## src/rtl/mini68k_exc_sequencer.sv

```systemverilog
// Exception entry sequencer for a small 68000-style core: stacks PC and SR on the
// supervisor stack, fetches the handler vector, then loads PC, SR and SSP.
module mini68k_exc_sequencer (
  input  logic        clk,
  input  logic        rst,
  input  logic        exception_req,
  input  logic [7:0]  vector_num,
  input  logic        enter_supervisor,
  output logic        exception_ack,
  input  logic [31:0] cur_pc,
  input  logic [15:0] cur_sr,
  input  logic [31:0] cur_ssp,
  output logic        bus_req,
  output logic        bus_we,
  output logic [31:0] bus_addr,
  output logic [15:0] bus_wdata,
  input  logic [15:0] bus_rdata,
  input  logic        bus_ack,
  input  logic        bus_err,
  output logic [31:0] new_pc,
  output logic [15:0] new_sr,
  output logic [31:0] new_ssp,
  output logic        pc_load,
  output logic        sr_load,
  output logic        ssp_load,
  output logic        busy,
  output logic        halted
);

  typedef enum logic [2:0] {
    IDLE     = 3'd0,
    PUSH_PCL = 3'd1,
    PUSH_PCH = 3'd2,
    PUSH_SR  = 3'd3,
    FETCH_VH = 3'd4,
    FETCH_VL = 3'd5,
    LOAD     = 3'd6,
    HALT     = 3'd7
  } state_t;

  state_t      state_r, state_s;
  logic [7:0]  vec_r, vec_s;
  logic [31:0] pc_r, pc_s;
  logic [15:0] sr_r, sr_s;
  logic [31:0] ssp_r, ssp_s;
  logic        sup_r, sup_s;
  logic [31:0] fpc_r, fpc_s;
  logic [31:0] vaddr_s;

  logic        bus_req_r, bus_req_s;
  logic        bus_we_r, bus_we_s;
  logic [31:0] bus_addr_r, bus_addr_s;
  logic [15:0] bus_wdata_r, bus_wdata_s;
  logic [15:0] new_sr_r, new_sr_s;
  logic [31:0] new_ssp_r, new_ssp_s;
  logic        load_r, load_s;
  logic        busy_r, busy_s;
  logic        halted_r, halted_s;

  // Interrupt vectors 25..31 map to level 1..7; since 24 has zero low bits the
  // level is simply the vector's low three bits.
  function automatic logic [15:0] entry_sr(input logic [15:0] sr,
                                           input logic [7:0]  vec,
                                           input logic        sup);
    logic [15:0] res;
    res     = sr;
    res[15] = 1'b0;
    res[13] = sr[13] | sup;
    if ((vec >= 8'd25) && (vec <= 8'd31)) begin
      res[10:8] = vec[2:0];
    end else begin
      res[10:8] = sr[10:8];
    end
    return res;
  endfunction

  // Acceptance pulse: only in IDLE, suppressed while reset is asserted.
  always_comb begin
    if (!rst && (state_r == IDLE) && exception_req) begin
      exception_ack = 1'b1;
    end else begin
      exception_ack = 1'b0;
    end
  end

  // Next-state and context-latch logic.
  always_comb begin
    state_s = state_r;
    vec_s   = vec_r;
    pc_s    = pc_r;
    sr_s    = sr_r;
    ssp_s   = ssp_r;
    sup_s   = sup_r;
    fpc_s   = fpc_r;
    case (state_r)
      IDLE: begin
        if (exception_req) begin
          vec_s   = vector_num;
          pc_s    = cur_pc;
          sr_s    = cur_sr;
          ssp_s   = cur_ssp;
          sup_s   = enter_supervisor;
          state_s = PUSH_PCL;
        end else begin
          state_s = IDLE;
        end
      end
      PUSH_PCL, PUSH_PCH, PUSH_SR, FETCH_VH, FETCH_VL: begin
        if (bus_err) begin
          state_s = HALT;
        end else if (bus_ack) begin
          case (state_r)
            PUSH_PCL: state_s = PUSH_PCH;
            PUSH_PCH: state_s = PUSH_SR;
            PUSH_SR:  state_s = FETCH_VH;
            FETCH_VH: begin
              fpc_s[31:16] = bus_rdata;
              state_s      = FETCH_VL;
            end
            FETCH_VL: begin
              fpc_s[15:0] = bus_rdata;
              state_s     = bus_rdata[0] ? HALT : LOAD;
            end
            default:  state_s = HALT;
          endcase
        end else begin
          state_s = state_r;
        end
      end
      LOAD:    state_s = IDLE;
      HALT:    state_s = HALT;
      default: state_s = IDLE;
    endcase
  end

  assign vaddr_s = {22'd0, vec_s, 2'b00};

  // Output decode from the next state so every output leaves a flop.
  always_comb begin
    bus_req_s   = 1'b0;
    bus_we_s    = 1'b0;
    bus_addr_s  = 32'd0;
    bus_wdata_s = 16'd0;
    load_s      = 1'b0;
    new_sr_s    = new_sr_r;
    new_ssp_s   = new_ssp_r;
    busy_s      = (state_s != IDLE);
    halted_s    = (state_s == HALT);
    case (state_s)
      PUSH_PCL: begin
        bus_req_s   = 1'b1;
        bus_we_s    = 1'b1;
        bus_addr_s  = ssp_s - 32'd2;
        bus_wdata_s = pc_s[15:0];
      end
      PUSH_PCH: begin
        bus_req_s   = 1'b1;
        bus_we_s    = 1'b1;
        bus_addr_s  = ssp_s - 32'd4;
        bus_wdata_s = pc_s[31:16];
      end
      PUSH_SR: begin
        bus_req_s   = 1'b1;
        bus_we_s    = 1'b1;
        bus_addr_s  = ssp_s - 32'd6;
        bus_wdata_s = sr_s;
      end
      FETCH_VH: begin
        bus_req_s  = 1'b1;
        bus_addr_s = vaddr_s;
      end
      FETCH_VL: begin
        bus_req_s  = 1'b1;
        bus_addr_s = vaddr_s + 32'd2;
      end
      LOAD: begin
        load_s    = 1'b1;
        new_sr_s  = entry_sr(sr_s, vec_s, sup_s);
        new_ssp_s = ssp_s - 32'd6;
      end
      default: begin
        bus_req_s = 1'b0;
      end
    endcase
  end

  // State, latched context and registered outputs; reset abandons any transfer.
  always_ff @(posedge clk) begin
    if (rst) begin
      state_r     <= IDLE;
      vec_r       <= 8'd0;
      pc_r        <= 32'd0;
      sr_r        <= 16'd0;
      ssp_r       <= 32'd0;
      sup_r       <= 1'b0;
      fpc_r       <= 32'd0;
      bus_req_r   <= 1'b0;
      bus_we_r    <= 1'b0;
      bus_addr_r  <= 32'd0;
      bus_wdata_r <= 16'd0;
      new_sr_r    <= 16'd0;
      new_ssp_r   <= 32'd0;
      load_r      <= 1'b0;
      busy_r      <= 1'b0;
      halted_r    <= 1'b0;
    end else begin
      state_r     <= state_s;
      vec_r       <= vec_s;
      pc_r        <= pc_s;
      sr_r        <= sr_s;
      ssp_r       <= ssp_s;
      sup_r       <= sup_s;
      fpc_r       <= fpc_s;
      bus_req_r   <= bus_req_s;
      bus_we_r    <= bus_we_s;
      bus_addr_r  <= bus_addr_s;
      bus_wdata_r <= bus_wdata_s;
      new_sr_r    <= new_sr_s;
      new_ssp_r   <= new_ssp_s;
      load_r      <= load_s;
      busy_r      <= busy_s;
      halted_r    <= halted_s;
    end
  end

  assign bus_req   = bus_req_r;
  assign bus_we    = bus_we_r;
  assign bus_addr  = bus_addr_r;
  assign bus_wdata = bus_wdata_r;
  assign new_pc    = fpc_r;
  assign new_sr    = new_sr_r;
  assign new_ssp   = new_ssp_r;
  assign pc_load   = load_r;
  assign sr_load   = load_r;
  assign ssp_load  = load_r;
  assign busy      = busy_r;
  assign halted    = halted_r;

endmodule

```

## config.mk

```make
export PLATFORM = asap7
export DESIGN_NAME = mini68k_exc_sequencer
export DESIGN_NICKNAME = d
export VERILOG_FILES = /design/src/rtl/mini68k_exc_sequencer.sv
export SDC_FILE = /design/constraint.sdc
export NUM_CORES = 1
export LEC_CHECK = 0
export ABC_AREA = 1
export BUFFER_PORTS_ARGS = -buffer_cell BUFx2_ASAP7_75t_R
export CAP_MARGIN = 20
export CORE_MARGIN = 2
export CORE_UTILIZATION = 60
export CORNER = WC
export CTS_CLUSTER_DIAMETER = 50
export DETAILED_ROUTE_END_ITERATION = 10
export PLACE_DENSITY = 0.82
export SLEW_MARGIN = 25
export SYNTH_ARGS = -nofsm -noshare
export SYNTH_HDL_FRONTEND = slang
export SYNTH_SLANG_ARGS = --single-unit
```

## constraint.sdc

```tcl
# times in ps, capacitances in fF
create_clock -name clk -period 2100 [get_ports clk]
set_input_delay 630 -clock clk [delete_from_list [all_inputs] [get_ports clk]]
set_output_delay 630 -clock clk [all_outputs]
set_load 0.5 [all_outputs]
```

; After elaboration in Yosys (flattened, before gate mapping)
; Cells that the tools add are included.
[totals]
inputBits = 110
ram_bits = 0
latch_bits = 0
romBits = 0
register_bits = 224
mem_count = 0
word_cells = 73
output_inout_bits = 136
[classes]
reduce_logical = 11
n_mux = 23
n_addsub = 4
multipliers = 0
n_div = 0
n_eq_ne = 14
shift = 0
n_lt_le_gt_ge = 2
bitwise_logic = 2
[op_table]
columns = operator, count
row1 = 32-bit one-hot mux with 5 select lines, 1
row2 = 32-bit two-way mux, 4
row3 = "32-bit by 3-bit subtractor with 32-bit output, second input constant", 2
row4 = 16-bit one-hot mux with 3 select lines, 1
row5 = 16-bit two-way mux, 2
row6 = "32-bit by 2-bit subtractor with 32-bit output, second input constant", 1
row7 = "3-bit equality test, second input constant", 8
row8 = 8-bit two-way mux, 2
row9 = 3-bit one-hot mux with 5 select lines, 1
row10 = "3-bit by 2-bit equality test with 1-bit output, second input constant", 4
row11 = 3-bit one-hot mux with 4 select lines, 1
row12 = "10-bit by 2-bit adder with 11-bit output, second input constant", 1
row13 = 5-bit OR reduction, 2
row14 = 3-bit two-way mux, 3
row15 = "8-bit by 5-bit >= comparator with 1-bit output, second input constant", 1
row16 = "8-bit by 5-bit less-or-equal comparator with 1-bit output, second input constant", 1
row17 = 1-bit two-way mux, 8
row18 = 4-bit AND reduction, 2
row19 = "3-bit by 1-bit equality test with 1-bit output, second input constant", 2
row20 = 1-bit logical AND, 3
row21 = 3-bit zero test, 1
row22 = 3-bit nonzero test, 1
row23 = 3-bit OR reduction, 1
row24 = 1-bit zero test, 1
row25 = other kinds (2), 2

; Logic depth before layout (Yosys ltp)
; Gate-level depths: netlist of run 1.
[depth]
word_depth = 8
ltp_mapped = 16
mapped_depth_nobuf = 13

; Worst setup path before layout of run 1
; No wires, ideal clock.
[synth_path]
path_type = input to output
start = input exception_req
end = output exception_ack
n_path_buf = 4
t_required_ps = 1470.0
setup_slack_ps = 638.3
cell_stages = 5
arrival_ps = 831.7
path_cell_list = BUFx3 > BUFx6f > BUFx3 > BUFx3 > AND3x1
[synth_via]
elab_chain_len = 2
[synth_rtl]
columns = element, line_no
row1 = start: declaration, 6  ; input logic exception_req,
row2 = 1-bit logical AND, 79  ; if (!rst && (state_r == IDLE) && exception_req) begin
row3 = 1-bit two-way mux, 79
row4 = end: declaration, 9  ; output logic exception_ack,
; Every way passes these cells.

; Worst setup path in the final report of run 1
[layout_path]
start = input rst
end = output exception_ack
[layout_via]
elab_chain_len = 4
[layout_rtl]
columns = element, line_no
row1 = start: declaration, 5  ; input logic rst,
row2 = 1-bit zero test, 79
row3 = 1-bit logical AND (2 in series), 79
row4 = 1-bit two-way mux, 79
; Every way passes these cells.

==> flow_metrics.tcl, run 1 <==
set metrics [dict create \
    end_kind "output pin" \
    vias 15597 \
    synthArstFlopShare_pct 0 \
    grt_pass1_vias 13857 \
    p_total_mw 0.632 \
    wire_per_inst_um 2.33 \
    setup_viol 0 \
    hold_buffers 0 \
    place_hpwl_um 3880 \
    status "finished, final reports clean" \
    clock_path_buffers 3 \
    hold_class "flop to flop" \
    cp_slowest_cell "INVx3" \
    design_area_um2 232 \
    core_um2 343 \
    worstPathCellList "BUFx5, INVx3, AND3x1, BUFx2" \
    m3_length_um 2310 \
    avgViaCountPerCell 7.32 \
    ys.flop_type "DFFHQNx1" \
    synth_fp_nets 1922 \
    holdWs_ps 78.3 \
    die_height_um 22.7 \
    ys_ff_latch 224 \
    synth_cell_types 37 \
    start_util_pct 61.5 \
    slew_violations 0 \
    synthCells 1812 \
    ir_worst_vdd_uv 1060 \
    syn_to_final_growth_pct 10.1 \
    synthTopCellsByCount "NOR2x1 (315), INVx1 (240), DFFHQNx1 (224), NAND2x1 (194), OAI21x1 (176)" \
    clock.fmax_ghz 0.657 \
    dr_wl_m4_um 628 \
    postCtsSetupBuffers 0 \
    critPathRequiredTime_ps 1470 \
    ctsHtreeMaxLevel 1 \
    yosysTopAreaCellShare_pct 31.0 \
    cts-root-buf "BUFx4" \
    num-nets-final 2089 \
    worst-path-max-fanout 41 \
    drive_gt1_share_pct 26.6 \
    drtAntennaViolNets 0 \
    crit_family "buffers and inverters" \
    grt_max_degree 70 \
    final_core_util_pct 67.7 \
    crit_buf_inv 3 \
    worst_pin_slew_ps 238 \
    insertion_delay_ps 150 \
    dieArea_um2 517 \
    dp_slack_ps 589 \
    place.detailed.instances 2078 \
    multiInputGateArea_um2 123 \
    setup-tns-final_ps 0 \
    finalCritPeriodShare_pct 72.4 \
    rows 68 \
    track_usage_pct 11.1 \
    power_density_mw_per_mm2 2720 \
    drt-m2-wl_um 1810 \
    crit_arrival_ps 891 \
    gr-usage-m3_pct 22.2 \
    synth_area_leaders "DFFHQNx1 (31%), NOR2x1 (13%), OAI21x1 (9.7%)" \
    die_width_um 22.7 \
    fillCellCount 1856 \
    crit_path_start_kind "primary input" \
    cts_resized 0 \
    seq_area_um2 65.3 \
    portBuffers 244 \
    post-route-min-period_ps 1521 \
    cts.sink_count 224 \
    rsz0062_at_grt "false" \
    syn_area_um2 211 \
    path_clk_slew_ps 23 \
    yosysSeqAreaShare_pct 31.0 \
    path_class "primary input to output pin" \
    gp_congestion 0.631 \
    relSlewSlack_pct 25.6 \
    fin_ws_ps 579 \
    dr.pass1.iters 4 \
    yosysWarningCount 1 \
    global_route.usage.m2_pct 25.5 \
    wl_um 4960 \
    leakage_nw 2820 \
    first_iter_violations 346 \
    yosysTopAreaCell "DFFHQNx1" \
    busiest_layer "M2" \
    grt_first_pass_wirelength_um 7430 \
    cap_violations 0 \
    diodes 0 \
    grt-ovfl-total 0 \
    cts_tree "done" \
    final_hold_viol_count 0 \
    cp_slowest_stage_delay_ps 90 \
    yosysMostFrequentCell "NOR2x1" \
    grt_util_m4_pct 3.59 \
    final_cells 2131 \
    cts_buffers 27 \
    skew_ps 15.1 \
    place_area_um2 224 \
    drc 0 \
    ioPinCount 246 \
    avgSynthCellArea_um2 0.116 \
]
-- layout by cell type, fill, tap and decap left out, types with 24 or more instances in the layout --
master and instances:
BUFx2 261, NAND2x1 194, OAI21x1 176, NOR2x1 315
OA211x2 33, AO21x1 117, INVx1 236, AOI21x1 80
DFFHQNx1 224, AND3x1 42, BUFx8 24, OA21x2 69
NAND3x1 31, AND2x2 41, XOR2x2 27
-- routing by layer --
layer / part of all wire [%] / up-vias
M4: 13 / 178
M1: - / 6066
M2: 37 / 8297
M5: 4.1 / 2
M3: 47 / 1054
M6: 0 / 0
M7: 0 / -
-- final timing paths --
check	start	to	slack, ps	cells after the start
worst max-delay path	rst	exception_ack	579	4
worst min-delay path	new_sr[11]$_SDFFE_PP0P_	new_sr[11]$_SDFFE_PP0P_	78	1
worst max register to register	state_r[2]$_SDFF_PP0_	bus_addr[11]$_SDFF_PP0_	1216	11
worst min register to register	new_sr[11]$_SDFFE_PP0P_	new_sr[11]$_SDFFE_PP0P_	78	1
-- worst reg2reg max path: cells and delay by family, from the launching register on --
family	cells	stage delay (ps)
buffers and inverters	4	330
flip-flops	1	124
AND/OR/NAND/NOR	5	316
AO/OA/AOI/OAI	2	101
-- layout make-up --
cell class	count	area share [%]
Clock inverter	2	0.0628
Sequential cell	224	28.1
Multi-Input combinational cell	1207	53.1
Timing Repair Buffer	271	9.53
Tap cell	136	1.71
Clock buffer	43	2.63
Tie cell	1	0.0188
Inverter	247	4.77
-- report_power, final --
part | internal, mW | switching, mW
sequential | 0.141 | 0.0155
combinational | 0.138 | 0.259
clock | 0.0417 | 0.0344
-- state kept, by name, summed over array words and instances, names as in the netlist, 3 cells and up --
signal	flops
pc_r	32
new_ssp	32
new_pc	32
new_sr	15
bus_addr	32
sr_r	16
state_r	3
vec_r	8
ssp_r	32
bus_wdata	16
-- logic make-up (layout without fill, tap and decap cells) --
family	after synthesis	in the layout	synth area share, %
XOR/XNOR	28	28	2.13
AO/OA/AOI/OAI	503	503	26.1
other	1	1	0.0207
flip-flops	224	224	31.0
buffers and inverters	380	563	10.5
AND/OR/NAND/NOR	676	676	30.2
Note: power is estimated with default switching activity, not from simulation.
==> run 2: changes to the inputs <==
- CORE_UTILIZATION: 60 -> 53
- PLACE_DENSITY: 0.82 -> 0.76
- clock period: 2100 -> 1240 ps (I/O delays scaled with it)
==> run 2 against run 1 <==
Worst setup slack worse by 330 ps. Critical path type unchanged. Via count shrank 1.5%. Hold slack better by 0.11 ps. Largest cell class unchanged.
==> flow_metrics.tcl, run 2 (same netlist as run 1, synthesis figures left out) <==
set metrics [dict create \
    dr.pass1.iters 5 \
    cp_slowest_stage_delay_ps 88 \
    place_hpwl_um 4080 \
    portBuffers 244 \
    cts.sink_count 224 \
    power_density_mw_per_mm2 4680 \
    vias 15370 \
    wl_um 5190 \
    path_class "primary input to output pin" \
    insertion_delay_ps 154 \
    drc 0 \
    cts_resized 0 \
    finalCritPeriodShare_pct 80.3 \
    core_um2 392 \
    grt-ovfl-total 0 \
    wire_per_inst_um 2.41 \
    post-route-min-period_ps 995 \
    setup_viol 0 \
    hold_class "flop to flop" \
    rsz0062_at_grt "false" \
    rows 73 \
    die_width_um 23.9 \
    ir_worst_vdd_uv 1830 \
    syn_to_final_growth_pct 10.7 \
    die_height_um 23.9 \
    num-nets-final 2091 \
    worst_pin_slew_ps 227 \
    crit_buf_inv 3 \
    cts_buffers 29 \
    slew_violations 0 \
    cts-root-buf "BUFx4" \
    cp_slowest_cell "INVx2" \
    skew_ps 15.5 \
    path_clk_slew_ps 25 \
    grt_first_pass_wirelength_um 7840 \
    clock_path_buffers 3 \
    status "finished, final reports clean" \
    clock.fmax_ghz 1.00 \
    ioPinCount 246 \
    ctsHtreeMaxLevel 1 \
    most-common-layout-cells "NOR2x1 (315), BUFx2 (261), INVx1 (236)" \
    relSlewSlack_pct 29.0 \
    cap_violations 0 \
    holdWs_ps 78.4 \
    avgViaCountPerCell 7.15 \
    postCtsSetupBuffers 0 \
    hold_buffers 0 \
    worstPathCellList "BUFx5, INVx2, AND3x1, BUFx2" \
    crit_family "buffers and inverters" \
    worst-path-max-fanout 48 \
    grt_pass1_vias 13999 \
    diodes 0 \
    end_kind "output pin" \
    drtAntennaViolNets 0 \
    leakage_nw 2840 \
    setup-tns-final_ps 0 \
    gp_congestion 0.613 \
    drive_gt1_share_pct 26.9 \
    first_iter_violations 382 \
    crit_arrival_ps 623 \
    crit_path_start_kind "primary input" \
    final_hold_viol_count 0 \
    critPathRequiredTime_ps 868 \
    cts_tree "done" \
    start_util_pct 53.8 \
    dieArea_um2 573 \
    grt_max_degree 67 \
    final_common_cell "NOR2x1" \
    track_usage_pct 10.5 \
]
==> run 2: changes by cell type in the layout (fill, tap and decap cells not counted) <==
cell,delta
BUFx10,+4
INVx3,-2
INVx5,+1
BUFx5,-1
BUFx3,+1
BUFx16f,-4
BUFx4f,+1
BUFx8,+2
BUFx6f,+2
BUFx12f,+2
INVx2,+2
INVx6,+1
==> run 2: where the power goes <==
group	internal, mW	switching [mW]
logic	0.233	0.442
registers	0.238	0.0265
clock network	0.0854	0.0636
==> run 2: routing by layer <==
| metal | wire, µm | GRT usage [%] | up-vias | share of wire, % |
|---|---|---|---|---|
| M1 | - | - | 6077 | - |
| M2 | 2050 | 24.8 | 8229 | 39 |
| M3 | 2350 | 20.0 | 890 | 45 |
| M4 | 572 | 3.47 | 170 | 11 |
| M5 | 211 | 2.79 | 4 | 4.1 |
| M6 | 0 | 0 | 0 | 0 |
| M7 | 0 | 0 | - | 0 |
==> run 2: path summary, 6_finish.rpt <==
path	start	endpoint	slack [ps]	depth (start not counted)
max	rst	exception_ack	245	4
min	new_sr[4]$_SDFFE_PP0P_	new_sr[4]$_SDFFE_PP0P_	78	1
max reg2reg	state_r[2]$_SDFF_PP0_	bus_addr[15]$_SDFF_PP0_	409	10
min reg2reg	new_sr[4]$_SDFFE_PP0P_	new_sr[4]$_SDFFE_PP0P_	78	1
==> run 2: worst register-to-register path, stage by stage (launching register included) <==
cell and delay (ps):
DFFHQNx1 126, INVx4 83, OA21x2 61, AO21x1 37
AOI21x1 64, INVx1 91, NAND2x2 141, BUFx2 120
NOR2x1 46, NOR2x1 24, AOI21x1 16
==> run 2: cell type report <==
| class | count | area (µm²) |
|---|---|---|
| inverters | 247 | 11.0 |
| clock inverters | 4 | 0.365 |
| fillers | 2157 | 158 |
| clock buffers | 50 | 7.26 |
| multi-input cells | 1207 | 123 |
| tie cells | 1 | 0.0437 |
| well taps | 146 | 4.26 |
| flip-flops and latches | 224 | 65.3 |
| repair buffers | 271 | 21.8 |
==> run 2: stage by stage <==
| step | utilization, % | cell area [µm²] | setup slack, ps | total power [mW] | instances |
|---|---|---|---|---|---|
| after CTS | 59.1 | 232 | 234 | 1.08 | 2142 |
| final | 59.6 | 233 | 245 | 1.09 | 2150 |
| after floorplan | - | 211 | 294 | 0.846 | 1812 |
| after global placement | 57.0 | 223 | 214 | 0.927 | 2084 |
| after global routing | 59.6 | 233 | 224 | 1.13 | 2150 |
| after detailed placement | 57.2 | 224 | 207 | 0.935 | 2088 |
